**config.mk**
```make
export PLATFORM = ihp-sg13g2
export DESIGN_NAME = delayed_op_dut
export DESIGN_NICKNAME = d
export VERILOG_FILES = /design/src/rtl/delayed_op_dut.sv
export SDC_FILE = /design/constraint.sdc
export NUM_CORES = 1
export LEC_CHECK = 0
export BUFFER_PORTS_ARGS = -buffer_cell sg13g2_buf_4
export CORE_MARGIN = 25
export CORE_UTILIZATION = 51
export DETAILED_ROUTE_END_ITERATION = 12
export PLACE_DENSITY = 0.7
export SYNTH_ARGS = -nofsm -noshare
export SYNTH_HDL_FRONTEND = slang
export SYNTH_SLANG_ARGS = --single-unit
```
**constraint.sdc**
```tcl
create_clock -name CLK -period 1.8 [get_ports CLK]
set_clock_uncertainty 0.1 [all_clocks]
set_input_delay 0.36 -clock CLK [delete_from_list [all_inputs] [get_ports CLK]]
set_output_delay 0.36 -clock CLK [all_outputs]
set_load 0.05 [all_outputs]
```
**src/rtl/delayed_op_dut.sv**
```systemverilog
// delayed_op_dut: register-mapped latency test block. Operand FIFOs A and B
// feed a programmable-delay engine that pushes op(A,B) into result FIFO Y.
// Optional feature macro: DELAYED_OP_STATS_EN (fired-result counter at read addr 7).

// Small synchronous FIFO; push to full and pop from empty are ignored.
module delayed_op_fifo #(
  parameter int unsigned WIDTH = 8,
  parameter int unsigned DEPTH = 4
) (
  input  logic             clk,
  input  logic             rst_n,
  input  logic             push,
  input  logic [WIDTH-1:0] push_data,
  input  logic             pop,
  output logic [WIDTH-1:0] head,
  output logic             full,
  output logic             empty
);
  localparam int unsigned AW = $clog2(DEPTH);

  logic [WIDTH-1:0] mem [DEPTH];
  logic [AW-1:0]    wr_ptr;
  logic [AW-1:0]    rd_ptr;
  logic [AW:0]      count;
  logic             do_push;
  logic             do_pop;

  assign full    = (count == (AW+1)'(DEPTH));
  assign empty   = (count == '0);
  assign do_push = push && !full;
  assign do_pop  = pop && !empty;
  assign head    = mem[rd_ptr];

  // Storage array, written on accepted push
  always_ff @(posedge clk) begin
    if (do_push) mem[wr_ptr] <= push_data;
  end

  // Pointers and occupancy
  always_ff @(posedge clk) begin
    if (!rst_n) begin
      wr_ptr <= '0;
      rd_ptr <= '0;
      count  <= '0;
    end else begin
      if (do_push) wr_ptr <= wr_ptr + 1'b1;
      if (do_pop)  rd_ptr <= rd_ptr + 1'b1;
      count <= count + (AW+1)'(do_push) - (AW+1)'(do_pop);
    end
  end
endmodule

module delayed_op_dut #(
  parameter int unsigned WIDTH     = 8,
  parameter int unsigned DEPTH     = 4,
  parameter int unsigned CNT_W     = 8,
  parameter int unsigned DELAY_RST = 50
) (
  input  logic             CLK,
  input  logic             RST_N,
  input  logic [2:0]       write_address,
  input  logic [WIDTH-1:0] write_data,
  input  logic             write_en,
  output logic             write_rdy,
  input  logic [2:0]       read_address,
  input  logic             read_en,
  output logic [WIDTH-1:0] read_data,
  output logic             read_rdy
);
  localparam int unsigned EXT_W = (WIDTH > CNT_W) ? WIDTH : CNT_W;

  typedef enum logic {ST_IDLE, ST_WAIT} state_t;

  state_t           state;
  state_t           state_next;
  logic [CNT_W-1:0] delay;
  logic [1:0]       mode;
  logic [CNT_W-1:0] cnt;
  logic             ovf_a;
  logic             ovf_b;
  logic             busy;
  logic             fire;

  logic             a_push, b_push, y_pop;
  logic             delay_wr, mode_wr, ovf_clr;
  logic [WIDTH-1:0] a_head, b_head, y_head, y_data;
  logic             a_full, a_empty, b_full, b_empty, y_full, y_empty;
  logic [EXT_W-1:0] wdata_ext;
  logic [EXT_W-1:0] delay_ext;
  logic [WIDTH-1:0] stats_val;

  assign write_rdy = 1'b1;
  assign read_rdy  = 1'b1;

  assign a_push   = write_en && (write_address == 3'd4);
  assign b_push   = write_en && (write_address == 3'd5);
  assign delay_wr = write_en && (write_address == 3'd6);
  assign mode_wr  = write_en && (write_address == 3'd7);
  assign y_pop    = read_en && (read_address == 3'd3);
  assign ovf_clr  = read_en && (read_address == 3'd6);

  // Width-neutral bridge between WIDTH-bit bus and CNT_W-bit delay register
  assign wdata_ext = EXT_W'(write_data);
  assign delay_ext = EXT_W'(delay);

  delayed_op_fifo #(.WIDTH(WIDTH), .DEPTH(DEPTH)) u_fifo_a (
    .clk(CLK), .rst_n(RST_N), .push(a_push), .push_data(write_data),
    .pop(fire), .head(a_head), .full(a_full), .empty(a_empty)
  );

  delayed_op_fifo #(.WIDTH(WIDTH), .DEPTH(DEPTH)) u_fifo_b (
    .clk(CLK), .rst_n(RST_N), .push(b_push), .push_data(write_data),
    .pop(fire), .head(b_head), .full(b_full), .empty(b_empty)
  );

  delayed_op_fifo #(.WIDTH(WIDTH), .DEPTH(DEPTH)) u_fifo_y (
    .clk(CLK), .rst_n(RST_N), .push(fire), .push_data(y_data),
    .pop(y_pop), .head(y_head), .full(y_full), .empty(y_empty)
  );

  // Configuration registers
  always_ff @(posedge CLK) begin
    if (!RST_N) begin
      delay <= CNT_W'(DELAY_RST);
      mode  <= '0;
    end else begin
      if (delay_wr) delay <= wdata_ext[CNT_W-1:0];
      if (mode_wr)  mode  <= write_data[1:0];
    end
  end

  // Sticky overflow flags; a new overflow beats a same-cycle clear
  always_ff @(posedge CLK) begin
    if (!RST_N) begin
      ovf_a <= 1'b0;
      ovf_b <= 1'b0;
    end else begin
      if (a_push && a_full) ovf_a <= 1'b1;
      else if (ovf_clr)     ovf_a <= 1'b0;
      if (b_push && b_full) ovf_b <= 1'b1;
      else if (ovf_clr)     ovf_b <= 1'b0;
    end
  end

  // FSM state register
  always_ff @(posedge CLK) begin
    if (!RST_N) state <= ST_IDLE;
    else        state <= state_next;
  end

  // FSM next-state logic
  always_comb begin
    state_next = state;
    case (state)
      ST_IDLE: if (!a_empty && !b_empty) state_next = ST_WAIT;
      ST_WAIT: if (fire)                 state_next = ST_IDLE;
      default: state_next = ST_IDLE;
    endcase
  end

  // FSM outputs: delay compare is live against the current DELAY register
  always_comb begin
    busy = (state == ST_WAIT);
    fire = busy && (cnt >= delay) && !y_full;
  end

  // Delay counter: runs (saturating) only while waiting, zero otherwise
  always_ff @(posedge CLK) begin
    if (!RST_N) begin
      cnt <= '0;
    end else if (busy && !fire) begin
      if (cnt != '1) cnt <= cnt + 1'b1;
    end else begin
      cnt <= '0;
    end
  end

  // Combine operation, MODE sampled at the fire cycle
  always_comb begin
    y_data = '0;
    case (mode)
      2'd0:    y_data = a_head | b_head;
      2'd1:    y_data = a_head & b_head;
      2'd2:    y_data = a_head ^ b_head;
      default: y_data = a_head + b_head;
    endcase
  end

`ifdef DELAYED_OP_STATS_EN
  logic [WIDTH-1:0] fired_cnt;

  // Saturating count of fired results, cleared only by reset
  always_ff @(posedge CLK) begin
    if (!RST_N)                       fired_cnt <= '0;
    else if (fire && fired_cnt != '1) fired_cnt <= fired_cnt + 1'b1;
  end

  assign stats_val = fired_cnt;
`else
  assign stats_val = '0;
`endif

  // Register read mux, zero-extended to WIDTH
  always_comb begin
    read_data = '0;
    case (read_address)
      3'd0:    read_data = WIDTH'(!a_full);
      3'd1:    read_data = WIDTH'(!b_full);
      3'd2:    read_data = WIDTH'(!y_empty);
      3'd3:    read_data = y_empty ? '0 : y_head;
      3'd4:    read_data = delay_ext[WIDTH-1:0];
      3'd5:    read_data = WIDTH'(mode);
      3'd6:    read_data = WIDTH'({ovf_a, ovf_b, busy});
      default: read_data = stats_val;
    endcase
  end
endmodule

```
# ---- Word-level counts from Yosys, hierarchy flattened
# Memory sizes are Yosys's and may differ from the RTL's. A register that Yosys moved wholly into a read port is not among the register bits.
# Index checks and enable logic that the tools add are counted.
dict set report word_totals {
  register_bits 42
  latchBits 0
  mem_bits_rw 96
  romBits 0
  inputBits 18
  output_inout_bits 10
  wordCells 107
  memories 3
}
# name depth word_bits rd rd_ports_with_merged_regs write_ports line
set mem_list {}
lappend mem_list {u_fifo_a.mem 4 8 1 1 1 21} ;# logic [WIDTH-1:0] mem [DEPTH];
lappend mem_list {u_fifo_b.mem 4 8 1 1 1 21}
lappend mem_list {u_fifo_y.mem 4 8 1 1 1 21}
dict set report op_classes {
  n_addsub 14
  n_mul 0
  div_mod_pow 0
  magnitude_cmp 1
  n_eq_ne 16
  shifts 0
  muxes 21
  bitwise 4
  reduce_logical 33
}
# cell n
set op_table {}
lappend op_table {{8-bit case mux with 7 select lines} 1}
lappend op_table {{3-bit equality test (second input constant)} 10}
lappend op_table {{8-bit case mux with 3 select lines} 1}
lappend op_table {{1-bit logical AND} 18}
lappend op_table {{2-bit by 1-bit adder with 2-bit output (second input constant)} 6}
lappend op_table {{3-bit zero test} 4}
lappend op_table {{2-bit 2-to-1 mux} 6}
lappend op_table {{1-bit 2-to-1 mux} 11}
lappend op_table {{3-bit by 1-bit adder with 3-bit output} 3}
lappend op_table {{3-bit by 1-bit subtractor with 3-bit output} 3}
lappend op_table {{8-bit by 1-bit adder with 8-bit output (second input constant)} 1}
lappend op_table {{8-bit adder} 1}
lappend op_table {{8-bit bitwise AND} 1}
lappend op_table {{8-bit >= comparator} 1}
lappend op_table {{8-bit 2-to-1 mux} 1}
lappend op_table {{8-bit != test (second input constant)} 1}
lappend op_table {{8-bit OR} 1}
lappend op_table {{8-bit XOR} 1}
lappend op_table {{1-bit zero test} 7}
lappend op_table {{3-bit by 2-bit equality test with 1-bit output (second input constant)} 2}
lappend op_table {{2-bit nonzero test} 2}
lappend op_table {{3-bit by 1-bit equality test with 1-bit output (second input constant)} 1}
lappend op_table {{2-bit by 1-bit equality test with 1-bit output (second input constant)} 1}
lappend op_table {{2-bit equality test (second input constant)} 1}
lappend op_table {{4 further kinds} 4}

# ---- Depth between registers and ports, before layout
# Gate-level depths: netlist of the first run.
dict set report logic_depth {
  ltp_word 6
  depth_mapped 10
  mapped_depth_nobuf 7
}

# ---- By module
# Synthesis of the first run repeated with hierarchy kept, for this count alone.
dict set report unflattened {
  cells_unflattened 664
  area_unflattened_um2 13573.0
}
# module n_inst cells_per_inst area_per_inst_um2 seq_area_each_um2
set modules_own_cells {}
lappend modules_own_cells {delayed_op_fifo 3 136 3467.3 2008.5}
lappend modules_own_cells {delayed_op_dut 1 256 3171.2 1028.8}

# ---- Worst setup path after synthesis of the first run
# No wires, ideal clock.
dict set report synth_timing {
  kind {input-to-reg}
  startpoint {input write_address[0]}
  endpoint {memory u_fifo_a.mem[0][0]}
  setup_time_ps 122
  t_arrival_ps 1434
  required_ps 1578
  setup_slack_ps 144
  path_stages 8
  path_buffers 3
  cell_sequence {buf_1 nor3_1 and2_1 buf_1 inv_1 nor3_1 buf_1 mux2_1}
}
dict set report synth_between {
  elab_chain_cells 5
}
# element line
set synth_lines {}
lappend synth_lines {{start, declared} 61} ;# input logic [2:0] write_address,
lappend synth_lines {{3-bit equality test} 95} ;# assign a_push = write_en && (write_address == 3'd4);
lappend synth_lines {{1-bit logical AND} 95}
lappend synth_lines {{1-bit logical AND} 30} ;# assign do_push = push && !full;
lappend synth_lines {{1-bit 2-to-1 mux} 36} ;# if (do_push) mem[wr_ptr] <= push_data;
lappend synth_lines {{1-bit 2-to-1 mux (implied by the code)} 36}
lappend synth_lines {{end, declared} 21}
# No other way between the ends.

# ---- Final worst setup path of the first run
dict set report layout_timing {
  startpoint {register u_fifo_b.count[0]}
  endpoint {output read_data[0]}
}
dict set report layout_between {
  elab_chain_cells 3
}
# element line
set layout_lines {}
lappend layout_lines {{start, declared} 24} ;# logic [AW:0] count;
lappend layout_lines {{start signal, assigned} 48} ;# count <= count + (AW+1)'(do_push) - (AW+1)'(do_pop);
lappend layout_lines {{3-bit equality test} 28} ;# assign full = (count == (AW+1)'(DEPTH));
lappend layout_lines {{1-bit zero test} 208} ;# 3'd1: read_data = WIDTH'(!b_full);
lappend layout_lines {{8-bit case mux with 7 select lines} 206} ;# case (read_address)
lappend layout_lines {{end, declared} 67} ;# output logic [WIDTH-1:0] read_data,
# No other way between the ends.

==> impl_metrics.csv, run 1 <==
group,metric,value,unit
global_routing,metal4_usage,0.0875,%
placement,dpl.hpwl,17.6,mm
cells_and_area,nFillCells,1229,
clocking,cts_sinks,144,
timing,final_hold_viol_count,0,
route,wire_per_inst,25.6,um
worst_setup_path,path_class,"reg -> out",
global_routing,antenna_found_initial,0,
route,dr.first_iter.drc_count,430,
cells_and_area,nets,915,
route,wirelength,23.3,mm
worst_setup_path,worstPathArrival,1250,ps
floorplan,ios,28,
worst_setup_path,end_kind,"primary output",
worst_setup_path,slowest_stage,"dfrbpq_1",
cells_and_area,drive_gt1_share,11.9,%
clocking,ctsLongestPathBuffers,3,
yosys,ys_ff_latch,144,
yosys,yosysSeqAreaShare,52.3,%
worst_setup_path,critPathMaxStageDelay,220,ps
clocking,hold_buffers,0,
placement,dpl_worst_slack,-93.6,ps
status,violations,"fanout limit",
clocking,cts-htree-levels,5,
route,route.detailed.drc,0,
timing,setup-violations-final,0,
worst_setup_path,cp_cell_sequence,"nor2_1 > nand2_1 > a22oi_1 > o21ai_1 > buf_4",
timing,worst_pin_slew,283,ps
clocking,clk_pin_slew_worst_paths,20,ps
yosys,synth_top_cell_area_share,52.3,%
clocking,tritoncts.num_buffers,49,
yosys,yosysTopAreaCell,"dfrbpq_1",
route,drt_first_pass_iters,4,
global_routing,grt_usage,7.05,%
global_routing,use_metal2,17.8,%
power,power,9000,uW
cells_and_area,synthToLayoutAreaGrowth,22.3,%
floorplan,die_x,213,um
worst_setup_path,critical_path_peak_fanout,6,
worst_hold_path,hold_path.class,"in -> reg",
power,powerDensity,545,nW/um^2
clocking,cts_root_buf,"buf_8",
worst_setup_path,r2r_slack,110,ps
global_routing,grt_pass1_vias,5624,
placement,gp_congestion,0.496,
job,max-cap-violations,0,
global_routing,grt_pass1_wl,36.9,mm
yosys,yosysWarnings,1,
route,vias,5370,
worst_setup_path,crit_path_start_kind,"register",
worst_setup_path,reg2reg_depth,9,
floorplan,n_tap_cell,0,
timing,max_freq,0.586,GHz
global_routing,grt_max_degree,17,
timing,layout_min_cycle_time,1710,ps
yosys,ys_top_cells_by_area,"dfrbpq_1 52%, mux2_1 14%, mux4_1 6.8%",
route,drtAntennaViolNets,0,
placement,port_buffers,25,
timing,final-max-slew-violation-count,0,
floorplan,start_util,52.5,%
timing,drv_fanout,1,
timing,layout_setup_ws,93.9,ps
power,peakVddDrop,7630,uV
yosys,postSynthAreaPerCell,20.1,um^2
worst_setup_path,required,1340,ps
timing,post-route-period-util,94.8,%
cells_and_area,fin_cells,911,
power,p_leak,0.681,uW
floorplan,fp-row-count,42,
yosys,syn_area,13500,um^2
status,status,"complete, but fails checks",
yosys,synth_flop_cell,"dfrbpq_1",
global_routing,grt_overflow,0,
worst_hold_path,min-delay-start,"RST_N",
floorplan,die-area,45200,um^2
cells_and_area,antenna_cells,0,
clocking,cts_tree,"done",
yosys,synthesis.instances,670,
worst_hold_path,min_to,"delay[1]",
worst_hold_path,min_path_cells,2,
yosys,synthDistinctLibCells,37,
global_routing,grt_busiest_layer,"Metal2",
clocking,clock_latency,370,ps
route,viasPerCell,5.89,
worst_setup_path,r2r-end,"u_fifo_y.mem[3][7]",
placement,placed_cells,840,
timing,slew-limit-headroom,88.7,%
global_routing,use_metal3,11.1,%
floorplan,chipHeight,213,um
floorplan,coreArea,25700,um^2
==> area by class of cell <==
class / count / area [um^2] / share of cell area [%]
Clock buffer: 49 / 1500 / 9.11
Clock inverter: 16 / 87.1 / 0.528
Inverter: 34 / 185 / 1.12
Multi-Input combinational cell: 440 / 5740 / 34.8
Sequential cell: 144 / 7060 / 42.8
Tie cell: 146 / 1060 / 6.42
Timing Repair Buffer: 82 / 871 / 5.28
==> power breakdown <==
part | internal, uW | switching, uW
Combinational | 282 | 362
Clock | 2660 | 1160
Sequential | 4490 | 49.4
==> per-stage QoR <==
stage               util, %  setup TNS (ps)  cell area, um^2  hold WS [ps]
finish                 64.3               0            16500          77.8
detailed placement     57.5            -522            14800           202
floorplan                 -               0            14500           183
global placement       57.5            -180            14800           198
global route           64.3           -12.3            16500          55.3
CTS                    64.0               0            16400          61.9
==> metal layers <==
metal   up-vias  wire [um]
Metal1     2818          -
Metal2     2419      12400
Metal3      129      10100
Metal4        4        771
Metal5        -         28
==> registers in the layout (all words and copies together), names as in the netlist, 3 cells and up, named ones only <==
signal,flops
delay,8
cnt,8
u_fifo_b.count,3
u_fifo_y.mem,32
u_fifo_a.mem,32
u_fifo_b.mem,32
u_fifo_y.count,3
u_fifo_a.count,3
==> cell families after synthesis <==
group / count (synthesis) / synth area share [%]
XOR/XNOR: 15 / 1.61
multiplexers: 127 / 20.6
AND/OR/NAND/NOR: 189 / 12.2
buffers and inverters: 85 / 5.31
AO/OA/AOI/OAI: 109 / 7.92
flip-flops: 144 / 52.3
other: 1 / 0.0538
==> synth_stat cells (10+ instances only) <==
library cell and number:
nor2_1 53, inv_1 34, xnor2_1 10, nand3_1 17
a21oi_1 33, buf_1 36, and2_1 12, dfrbpq_1 144
mux2_1 103, nor3_1 17, o21ai_1 50, a22oi_1 14
mux4_1 24, nor2b_1 12, nand2_1 40
==> critical path, delay by kind of cell, from the launching register on <==
family | cells | cell delay [ps]
AND/OR/NAND/NOR | 2 | 280
AO/OA/AOI/OAI | 2 | 240
flip-flops | 1 | 220
buffers and inverters | 1 | 130
==> how the worst max path moves through the flow <==
| stage | start | to | slack [ps] | cells past startpoint |
|---|---|---|---|---|
| floorplan | write_address[0] | u_fifo_a.mem[0][0] | 140 | 8 |
| global placement | register | u_fifo_y.mem[3][7] | -50 | 8 |
| detailed placement | register | u_fifo_y.mem[1][7] | -90 | 8 |
| CTS | register | u_fifo_y.mem[0][6] | 20 | 8 |
| global route | u_fifo_a.count[1] | read_data[0] | -9 | 7 |
| finish | u_fifo_b.count[0] | read_data[0] | 90 | 5 |
==> what timing repair did <==
item,in CTS,in global routing
resized for setup,4,12
setup buffers,2,4
setup endpoints to repair,19,43
cloned,0,0
pin swaps,0,6
==> cells in the final DEF, fill, tap and decap left out, types with 28 or more instances in the layout <==
cell type,Yosys,final
tiehi,1,146
nor2_1,53,52
mux2_1,103,103
buf_1,36,38
buf_4,6,28
o21ai_1,50,50
dfrbpq_1,144,141
nand2_1,40,39
a21oi_1,33,33
inv_1,34,50
buf_8,2,36
Power figures use the tool's default switching activity.
==> run 2: changes to the inputs <==
==> constraint.sdc (replaced) <==
create_clock -name CLK -period 1.7 [get_ports CLK]
set_clock_uncertainty 0.1 [all_clocks]
set_input_delay 0.34 -clock CLK [delete_from_list [all_inputs] [get_ports CLK]]
set_output_delay 0.34 -clock CLK [all_outputs]
set_load 0.05 [all_outputs]
==> impl_metrics.csv, run 2 (same netlist as run 1, synthesis figures left out) <==
group,metric,value,unit
status,status,"complete, but fails checks",
status,violations,"fanout limit",
cells_and_area,utilization,65.2,%
floorplan,chipHeight,213,um
power,powerDensity,568,nW/um^2
global_routing,grt_pass1_vias,5563,
timing,rsz0062_at_grt,"true",
timing,worst_pin_slew,294,ps
global_routing,grt_usage,7.03,%
worst_setup_path,reg2reg_depth,9,
worst_setup_path,end_kind,"register",
power,power_switching_share,17.3,%
placement,dpl_worst_slack,-121,ps
route,wire_per_inst,24.9,um
power,peakVddDrop,6840,uV
placement,dpl.hpwl,17.4,mm
timing,max_freq,0.594,GHz
cells_and_area,nets,931,
timing,final_hold_viol_count,0,
floorplan,coreArea,25700,um^2
clocking,cts_tree,"done",
worst_setup_path,critical_path_peak_fanout,4,
cells_and_area,nFillCells,1195,
route,wl_metal2,12.7,mm
clocking,clock_latency,370,ps
worst_setup_path,path_class,"reg -> reg",
route,drt_first_pass_iters,4,
clocking,ctsLongestPathBuffers,3,
route,metal4_length,461,um
cells_and_area,synthToLayoutAreaGrowth,24.1,%
job,max-cap-violations,0,
power,p_sw,1640,uW
timing,slew-limit-headroom,88.3,%
placement,postPlaceCellArea,14800,um^2
worst_setup_path,crit_path_start_kind,"register",
power,power,9520,uW
global_routing,grt_max_degree,17,
cells_and_area,reg_top3,"u_fifo_a.mem x32, u_fifo_b.mem x32, u_fifo_y.mem x32",
global_routing,grt_overflow,0,
timing,layout_min_cycle_time,1680,ps
route,vias,5339,
cells_and_area,antenna_cells,0,
cells_and_area,drive_gt1_share,13.2,%
cells_and_area,final_common_cell,"tiehi",
worst_setup_path,cp_cell_sequence,"buf_2 > mux4_1 > nor2_2 > nor3_2 > nor4_2 > or3_1 > nand4_1 > buf_4 > mux2_1",
worst_hold_path,min_to,"delay[1]",
worst_setup_path,r2r-end,"u_fifo_y.mem[3][7]",
worst_hold_path,hold_path.class,"in -> reg",
clocking,clk_pin_slew_worst_paths,30,ps
floorplan,fp-row-count,42,
route,dr.first_iter.drc_count,295,
global_routing,grt_pass1_wl,37.1,mm
power,clkPwrFrac,42.3,%
power,p_int,7870,uW
clocking,cts_root_buf,"buf_8",
floorplan,die-area,45200,um^2
route,metal3_length,9.92,mm
route,route.detailed.drc,0,
placement,port_buffers,25,
power,combPwrFrac,7.2,%
worst_setup_path,critPathMaxStageDelay,250,ps
route,viasPerCell,5.76,
floorplan,die_x,213,um
worst_hold_path,min_path_cells,2,
floorplan,start_util,52.5,%
worst_hold_path,min-delay-start,"RST_N",
worst_setup_path,worstPathArrival,1830,ps
timing,setup-violations-final,0,
floorplan,n_tap_cell,0,
clocking,cts_sinks,144,
worst_setup_path,r2r_slack,20,ps
worst_setup_path,required,1850,ps
global_routing,antenna_found_initial,0,
worst_setup_path,slowest_stage,"mux4_1",
route,drtAntennaViolNets,0,
floorplan,ios,28,
timing,drv_fanout,1,
timing,post-route-period-util,99.1,%
power,p_leak,0.679,uW
cells_and_area,final_cell_mix,"146 x tiehi, 136 x dfrbpq_1, 103 x mux2_1",
power,pwr-share-seq,50.5,%
timing,final-max-slew-violation-count,0,
placement,gp_congestion,0.485,
clocking,cts-htree-levels,5,
route,wirelength,23.1,mm
clocking,tritoncts.num_buffers,49,
cells_and_area,fin_area,16700,um^2
timing,layout_setup_ws,15.7,ps
==> run 2: cell types whose count changed in the layout (fill, tap and decap cells not counted), moves of 2 or more <==
| cell | before | now |
|---|---|---|
| buf_1 | 38 | 48 |
| buf_2 | 13 | 15 |
| buf_8 | 36 | 40 |
| dfrbpq_1 | 141 | 136 |
| dfrbpq_2 | 3 | 8 |
==> run 2: per-stage QoR <==
step | setup TNS (ps) | hold WS, ps | instances
global placement | -251 | 198 | 847
CTS | -13.9 | 27.8 | 913
detailed placement | -629 | 203 | 847
global route | -326 | 29.6 | 927
finish | 0 | 51.3 | 927
floorplan | 0 | 183 | 815
==> run 2: worst max path at each step <==
stage / endpoint / startpoint / slack, ps / depth (start not counted)
after global placement: u_fifo_y.mem[3][7] / register / -60 / 8
after floorplan: u_fifo_y.mem[0][7] / register / 60 / 8
after detailed placement: u_fifo_y.mem[3][7] / register / -120 / 8
final: u_fifo_y.mem[3][7] / register / 20 / 9
after global routing: u_fifo_y.mem[3][7] / register / -50 / 10
after CTS: read_data[0] / u_fifo_a.count[0] / -10 / 7
==> run 2: area by class of cell <==
cell class              count  area [um^2]  share of cell area, %
clock buffers              49         1500                   8.98
clock inverters            16         87.1                  0.520
inverters                  34          185                   1.11
multi-input cells         440         5750                   34.3
flip-flops and latches    144         7070                   42.2
tie cells                 146         1060                   6.33
repair buffers             98         1090                   6.49
==> run 2: critical path, delay by kind of cell (launching register included) <==
| family | cells | cell delay (ps) |
|---|---|---|
| buffers and inverters | 2 | 220 |
| flip-flops | 1 | 230 |
| multiplexers | 2 | 360 |
| AND/OR/NAND/NOR | 5 | 650 |
==> run 2: power groups by stage <==
stage	combinational (uW)	clock (uW)	sequential [uW]
after floorplan	518	0	4820
after global routing	757	4250	4820
after detailed placement	643	0	4840
after CTS	654	4070	4810
after global placement	621	0	4840
final	688	4020	4810
==> run 2: timing repair <==
action                     in CTS  in global routing
hold buffers                    0                  0
setup buffers                   1                 14
setup endpoints to repair      16                 37
gates resized for setup        12                 19
pin swaps                       1                 14
gates cloned                    0                  0
==> run 2: routing by layer <==
metal / track usage (%) / part of all wire (%) / vias to the layer above
Metal5: 0 / 0.074 / -
Metal4: 0 / 2.0 / 2
Metal2: 18.1 / 55 / 2392
Metal3: 10.8 / 43 / 87
Metal1: - / - / 2858
